--- src/rtl/top.sv ---
// top: AXI4-Stream loopback with an internal packet generator feeding an internal sink.
module top #(
   parameter int DATA_W  = 8,
   parameter int PKT_LEN = 4
) (
   input  logic              clk,
   input  logic              areset,
   input  logic              newd,
   input  logic [DATA_W-1:0] din,
   output logic [DATA_W-1:0] dout
);
   localparam int CW = PKT_LEN > 1 ? $clog2(PKT_LEN) : 1;
   localparam logic [CW-1:0] LAST = CW'(PKT_LEN - 1);
   typedef enum logic {IDLE, SEND} state_t;
   state_t            state_q;
   logic [CW-1:0]     cnt_q, rx_cnt_q;
   logic              tvalid_q, tlast_q, tready_q, err_q;
   logic [DATA_W-1:0] tdata_q, dout_q;
   logic              xfer;
   assign xfer = tvalid_q & tready_q;
   assign dout = dout_q;
   // tdata advances by one per accepted beat, which equals seed + beat count
   always_ff @(posedge clk) begin
      if (areset) begin
         state_q  <= IDLE;
         cnt_q    <= '0;
         tvalid_q <= 1'b0;
         tlast_q  <= 1'b0;
         tdata_q  <= '0;
      end else if (state_q == IDLE) begin
         if (newd) begin
            state_q  <= SEND;
            cnt_q    <= '0;
            tvalid_q <= 1'b1;
            tlast_q  <= (LAST == '0);
            tdata_q  <= din;
         end
      end else if (xfer) begin
         if (tlast_q) begin
            state_q  <= IDLE;
            cnt_q    <= '0;
            tvalid_q <= 1'b0;
            tlast_q  <= 1'b0;
         end else begin
            cnt_q   <= cnt_q + CW'(1);
            tdata_q <= tdata_q + DATA_W'(1);
            tlast_q <= (cnt_q + CW'(1) == LAST);
         end
      end
   end
   always_ff @(posedge clk) begin
      if (areset) begin
         tready_q <= 1'b0;
         dout_q   <= '0;
         rx_cnt_q <= '0;
         err_q    <= 1'b0;
      end else begin
         tready_q <= 1'b1;
         if (xfer) begin
            dout_q   <= tdata_q;
            rx_cnt_q <= tlast_q ? '0 : rx_cnt_q + CW'(1);
            err_q    <= err_q | (tlast_q && rx_cnt_q != LAST);
         end
      end
   end
endmodule

--- config.mk ---
export PLATFORM = ihp-sg13g2
export DESIGN_NAME = top
export DESIGN_NICKNAME = d
export VERILOG_FILES = /design/src/rtl/top.sv
export SDC_FILE = /design/constraint.sdc
export NUM_CORES = 1
export LEC_CHECK = 0
export BUFFER_PORTS_ARGS = -buffer_cell sg13g2_buf_2
export CAP_MARGIN = 0
export CORE_AREA = 18 18 81 84
export DETAILED_ROUTE_END_ITERATION = 10
export DIE_AREA = 0 0 99 102
export PLACE_DENSITY_LB_ADDON = 0.12
export SLEW_MARGIN = 10
export SYNTH_ARGS = -nofsm -noshare
export SYNTH_HDL_FRONTEND = slang
export SYNTH_SLANG_ARGS = --single-unit
--- constraint.sdc ---
create_clock -name clk -period 2.53 [get_ports clk]
set_input_delay 0.506 -clock clk [delete_from_list [all_inputs] [get_ports clk]]
set_output_delay 0.506 -clock clk [all_outputs]
set_load 0.03 [all_outputs]
==> flow_metrics.py, run 1 <==
metrics = {
    "timing": {
        "drv_slew": 0,
        "fmaxAchievable_mhz": 844.5,
        "slew_headroom": 0.8576,
        "hold_violations": 0,
        "worstMarginPinSlew_ns": 0.3571,
        "hold_ws_ns": 0.2997,
        "fanout_violations": 0,
        "setup_viol": 0,
        "finalSetupTns_ns": 0,
        "worst_slack_ns": 1.346,
        "fin_crit_ns": 1.184,
        "rsz0062_at_grt": "false",
        "period_share": 0.4681,
        "skew_ns": 0.01334,
    },
    "clocking": {
        "cts_root_buf": "buf_2",
        "clk_pin_slew_ns": 0.07,
        "cts_tree": "built",
        "cts_resized": 0,
        "clk_latency_ns": 0.21,
        "cts_buffer_depth": 2,
        "cts.sinks": 22,
        "cts_hold_buffers": 0,
        "h-tree-depth": 2,
        "cts_setup_buffers": 0,
        "cts_buffers": 5,
    },
    "final_layout": {
        "utilization": 0.6072,
        "synthToLayoutAreaGrowth_pct": 17.51,
        "final_cells": 180,
        "final_nets": 191,
        "drive_above_1_share": 0.1278,
        "diodes": 0,
    },
    "die": {
        "coreArea_mm2": 0.004010,
        "taps": 0,
        "fp.dieH_um": 102,
        "die_w_um": 99,
        "placement_rows": 17,
        "die-area_mm2": 0.01010,
        "io_pins": 19,
        "start_util": 0.5167,
    },
    "routing": {
        "wl_metal4_um": 184,
        "wl_um": 3449,
        "vias": 1020,
        "remaining_drc_errors": 0,
        "via_per_inst": 5.667,
        "route.metal3.wl_um": 1500,
        "post_drt_wl_per_cell_um": 19.16,
        "drt_iter0_drc": 59,
        "wl_metal2_um": 1763,
        "ant_nets": 0,
        "dr.pass1.iters": 4,
    },
    "placement": {
        "gp_congestion": 0.4585,
        "io_buffers": 18,
        "dpl.hpwl_um": 2665,
        "dp_cells": 173,
        "pre_cts_ws_ns": 1.250,
    },
    "setup_path": {
        "cp-start-kind": "flip-flop",
        "crit_path_end_kind": "flip-flop",
        "path_class": "flip-flop to flip-flop",
        "crit_path_max_fanout": 7,
        "required_ns": 2.60,
        "arrival_ns": 1.25,
        "r2r_setup_slack_ns": 1.35,
    },
    "logic_synthesis": {
        "synth_ff_type": "dfrbpq_1",
        "synthTopCellsByCount": "22 x a21oi_1, 22 x dfrbpq_1, 22 x nand2_1",
        "synthesis.area_mm2": 0.002072,
        "yosys.area.top_type_share": 0.5201,
        "syn-instance-count": 133,
        "ys_top_cells_by_area": "dfrbpq_1 52%, a21oi_1 9.6%, nand2_1 7.7%, o21ai_1 6.6%, nor3_1 2.6%",
        "ys_ff_latch": 22,
        "seq_area_frac_synth": 0.5201,
        "yosys_warnings": 1,
        "ys_types": 23,
        "synth_top_area_cell": "dfrbpq_1",
        "avgSynthCellArea_um2": 15.58,
    },
    "status": {
        "status": "complete, no violations",
    },
    "grt": {
        "track_usage": 0.04985,
        "grt-ovfl-total": 0,
        "grt_pass1_wl_um": 5508,
        "grt_start_max_net_pins": 9,
        "antenna_found_initial": 0,
        "grt_pass1_vias": 975,
    },
    "flow_run": {
        "maxCapViolations": 0,
    },
    "power": {
        "power.leakage_nw": 104.9,
        "ir_drop_mv": 2.506,
        "power_density_mw_per_mm2": 270.8,
    },
    "min_path": {
        "hold_class": "flip-flop to flip-flop",
    },
}
-- metal layers --
layer	vias up	part of all wire	global-route usage
Metal2	434	0.51	0.1222
Metal5	-	0	0
Metal4	0	0.053	0.002821
Metal3	37	0.43	0.07878
Metal1	549	-	-
-- final timing paths --
path	from	to	depth (start not counted)
worst max-delay path	tvalid_q	tdata_q[0]	4
worst max register to register	tvalid_q	tdata_q[0]	4
worst min register to register	dout[2]	dout[2]	2
worst min-delay path	dout[2]	dout[2]	2
-- cell families (layout without fill, tap and decap cells) --
logic type | Yosys count | after routing | share of synthesized area
buffers and inverters | 12 | 38 | 0.04466
AO/OA/AOI/OAI | 41 | 41 | 0.1874
flip-flops | 22 | 22 | 0.5201
other | 1 | 22 | 0.003503
AND/OR/NAND/NOR | 56 | 56 | 0.2356
multiplexers | 1 | 1 | 0.008757
-- critical path, stage by stage, from the launching register on --
cell and delay, ns:
dfrbpq_1 0.24, nand3_1 0.18, o21ai_1 0.35, o21ai_1 0.11, a221oi_1 0.17
-- placed cells by master (no fill, tap or decap), types with 2 or more instances in the layout --
master	n
buf_2	23
a21oi_1	22
nand2_1	22
dfrbpq_1	22
tiehi	22
o21ai_1	15
inv_1	8
buf_1	7
nor3_1	6
nor2_1	6
nor2b_1	5
nand3_1	3
and3_1	3
and2_1	3
nand2b_1	2
a221oi_1	2
nand4_1	2
and4_1	2
-- state kept, by name (all words and copies together), names as in the netlist --
name / cells
dout: 8
tlast_q: 1
cnt_q: 2
tready_q: 1
state_q: 1
tdata_q: 8
tvalid_q: 1
-- cell type report --
type	instances	area [um^2]
fill	232	1575
tie	22	159.7
timing repair buffer	25	214.1
clock buffer	5	45.36
multi-input combinational	98	894.5
clock inverter	2	10.89
sequential	22	1078
inverter	6	32.66
-- metrics by stage --
step	power, W	area, um^2
after global routing	0.0006837	2435
after floorplan	0.0005340	2224
final	0.0006593	2435
after CTS	0.0006628	2435
after global placement	0.0005482	2379
after detailed placement	0.0005494	2379
-- report_power, final --
group / internal (W) / switching (W)
registers: 0.000482 / 0.00000971
logic: 0.0000183 / 0.0000318
clock network: 0.0000419 / 0.0000756
total: 0.000542 / 0.000117
No activity file was read; power rests on OpenSTA's default activity.
==> run 2: changes to the inputs <==
clock period = 1.1 ns   (was 2.53 ns; I/O delays follow)
==> run 2 against run 1 <==
Against the previous run: largest power group unchanged; worst setup slack got worse by 1.3 ns; combinational power increased to 2.6 times the previous value; register-to-register slack got worse by 1.3 ns; first-iteration DRC count decreased by 3.4%; cell count increased by 5.6%; clock-buffer cell count unchanged.
==> flow_metrics.py, run 2 (synthesis results as in run 1) <==
metrics = {
    "status": {
        "status": "complete, no violations",
    },
    "routing": {
        "ant_nets": 0,
        "drt_iter0_drc": 57,
        "route.metal3.wl_um": 1538,
        "via_per_inst": 5.679,
        "wl_um": 3655,
        "wl_metal2_um": 1943,
        "dr.pass1.iters": 4,
        "top_layer_used": "Metal5",
        "post_drt_wl_per_cell_um": 19.24,
        "vias": 1079,
        "remaining_drc_errors": 0,
        "wl_metal4_um": 159,
    },
    "timing": {
        "setup_viol": 0,
        "worstMarginPinSlew_ns": 0.1909,
        "fmaxAchievable_mhz": 979.4,
        "slew_headroom": 0.9239,
        "fin_crit_ns": 1.021,
        "hold_ws_ns": 0.1823,
        "fanout_violations": 0,
        "hold_violations": 0,
        "skew_ns": 0.01218,
        "drv_slew": 0,
        "period_share": 0.9283,
    },
    "die": {
        "die_w_um": 99,
        "fp.dieH_um": 102,
        "io_pins": 19,
        "coreArea_mm2": 0.004010,
        "start_util": 0.5167,
        "taps": 0,
        "die-area_mm2": 0.01010,
        "placement_rows": 17,
    },
    "final_layout": {
        "fin_area_mm2": 0.002515,
        "final_cells": 190,
        "fillers": 230,
        "multi_input_area_um2": 899.9,
        "utilization": 0.6271,
        "synthToLayoutAreaGrowth_pct": 21.37,
        "seqCellArea_mm2": 0.001078,
        "drive_above_1_share": 0.1316,
        "diodes": 0,
        "mostFrequentLayoutCells": "24 x buf_2, 22 x nand2_1, 22 x dfrbpq_1, 22 x tiehi, 21 x a21oi_1",
        "final_common_cell": "buf_2",
        "final_nets": 201,
    },
    "placement": {
        "dp_cells": 181,
        "dpl.hpwl_um": 2810,
        "gp_congestion": 0.4535,
        "io_buffers": 18,
        "dpl_cell_area_mm2": 0.002437,
    },
    "grt": {
        "grt_pass1_vias": 1036,
        "antenna_found_initial": 0,
        "grt-ovfl-total": 0,
        "grt_start_max_net_pins": 9,
        "track_usage": 0.05559,
        "grt_pass1_wl_um": 6019,
    },
    "setup_path": {
        "path_class": "flip-flop to flip-flop",
        "required_ns": 1.17,
        "r2r_setup_slack_ns": 0.08,
        "cp-start-kind": "flip-flop",
        "crit_path_max_fanout": 7,
        "r2r_start": "state_q",
        "startpoint": "state_q",
        "crit_path_end_kind": "flip-flop",
        "arrival_ns": 1.09,
    },
    "min_path": {
        "hold_class": "input port to flip-flop",
        "holdCritStartpoint": "areset",
    },
    "clocking": {
        "clk_latency_ns": 0.21,
        "clk_pin_slew_ns": 0.07,
        "cts_buffers": 5,
        "h-tree-depth": 2,
        "cts_buffer_depth": 2,
        "cts_hold_buffers": 0,
        "cts_tree": "built",
        "cts.sinks": 22,
        "cts_root_buf": "buf_2",
    },
    "power": {
        "ir_drop_mv": 2.965,
        "power_density_mw_per_mm2": 608.7,
        "power.leakage_nw": 98.67,
    },
    "flow_run": {
        "maxCapViolations": 0,
    },
}
run 2: final timing paths:
| kind | end | cells past startpoint |
|---|---|---|
| worst max-delay path | tdata_q[7] | 5 |
| worst min-delay path | dout[4] | 2 |
| worst min register to register | dout[7] | 2 |
| worst max register to register | tdata_q[7] | 5 |
run 2: what timing repair did:
action	in CTS	in global routing
setup buffers	0	2
setup endpoints to repair	0	5
resized for setup	0	1
run 2: stage by stage:
| stage | TNS [ns] | setup slack [ns] | total power (W) |
|---|---|---|---|
| global route | -0.0006497 | -0.0006497 | 0.001595 |
| global placement | 0 | 0.08134 | 0.001269 |
| detailed placement | 0 | 0.07821 | 0.001272 |
| finish | 0 | 0.07892 | 0.001531 |
| CTS | 0 | 0.06476 | 0.001533 |
| floorplan | 0 | 0.1062 | 0.001228 |
run 2: layout make-up:
type                       instances  area share
multi-input combinational         98      0.3579
tie                               22     0.06349
inverter                           6     0.01299
timing repair buffer              35      0.1147
clock buffer                       5     0.01804
clock inverter                     2    0.004329
sequential                        22      0.4286
run 2: layer usage:
layer   track usage  vias up
Metal1            -      568
Metal2       0.1490      474
Metal3      0.08027       35
Metal4            0        2
Metal5            0        -
run 2: where the power goes:
part	switching [W]	internal, W
registers	0.0000177	0.00111
clock network	0.000176	0.0000963
logic	0.0000820	0.0000499
run 2: critical path, cell delays in order (launching register included):
cell      delay, ns
dfrbpq_1       0.25
nand3_1        0.14
buf_1          0.13
nor3_1         0.13
a221oi_1       0.11
nor3_1         0.12
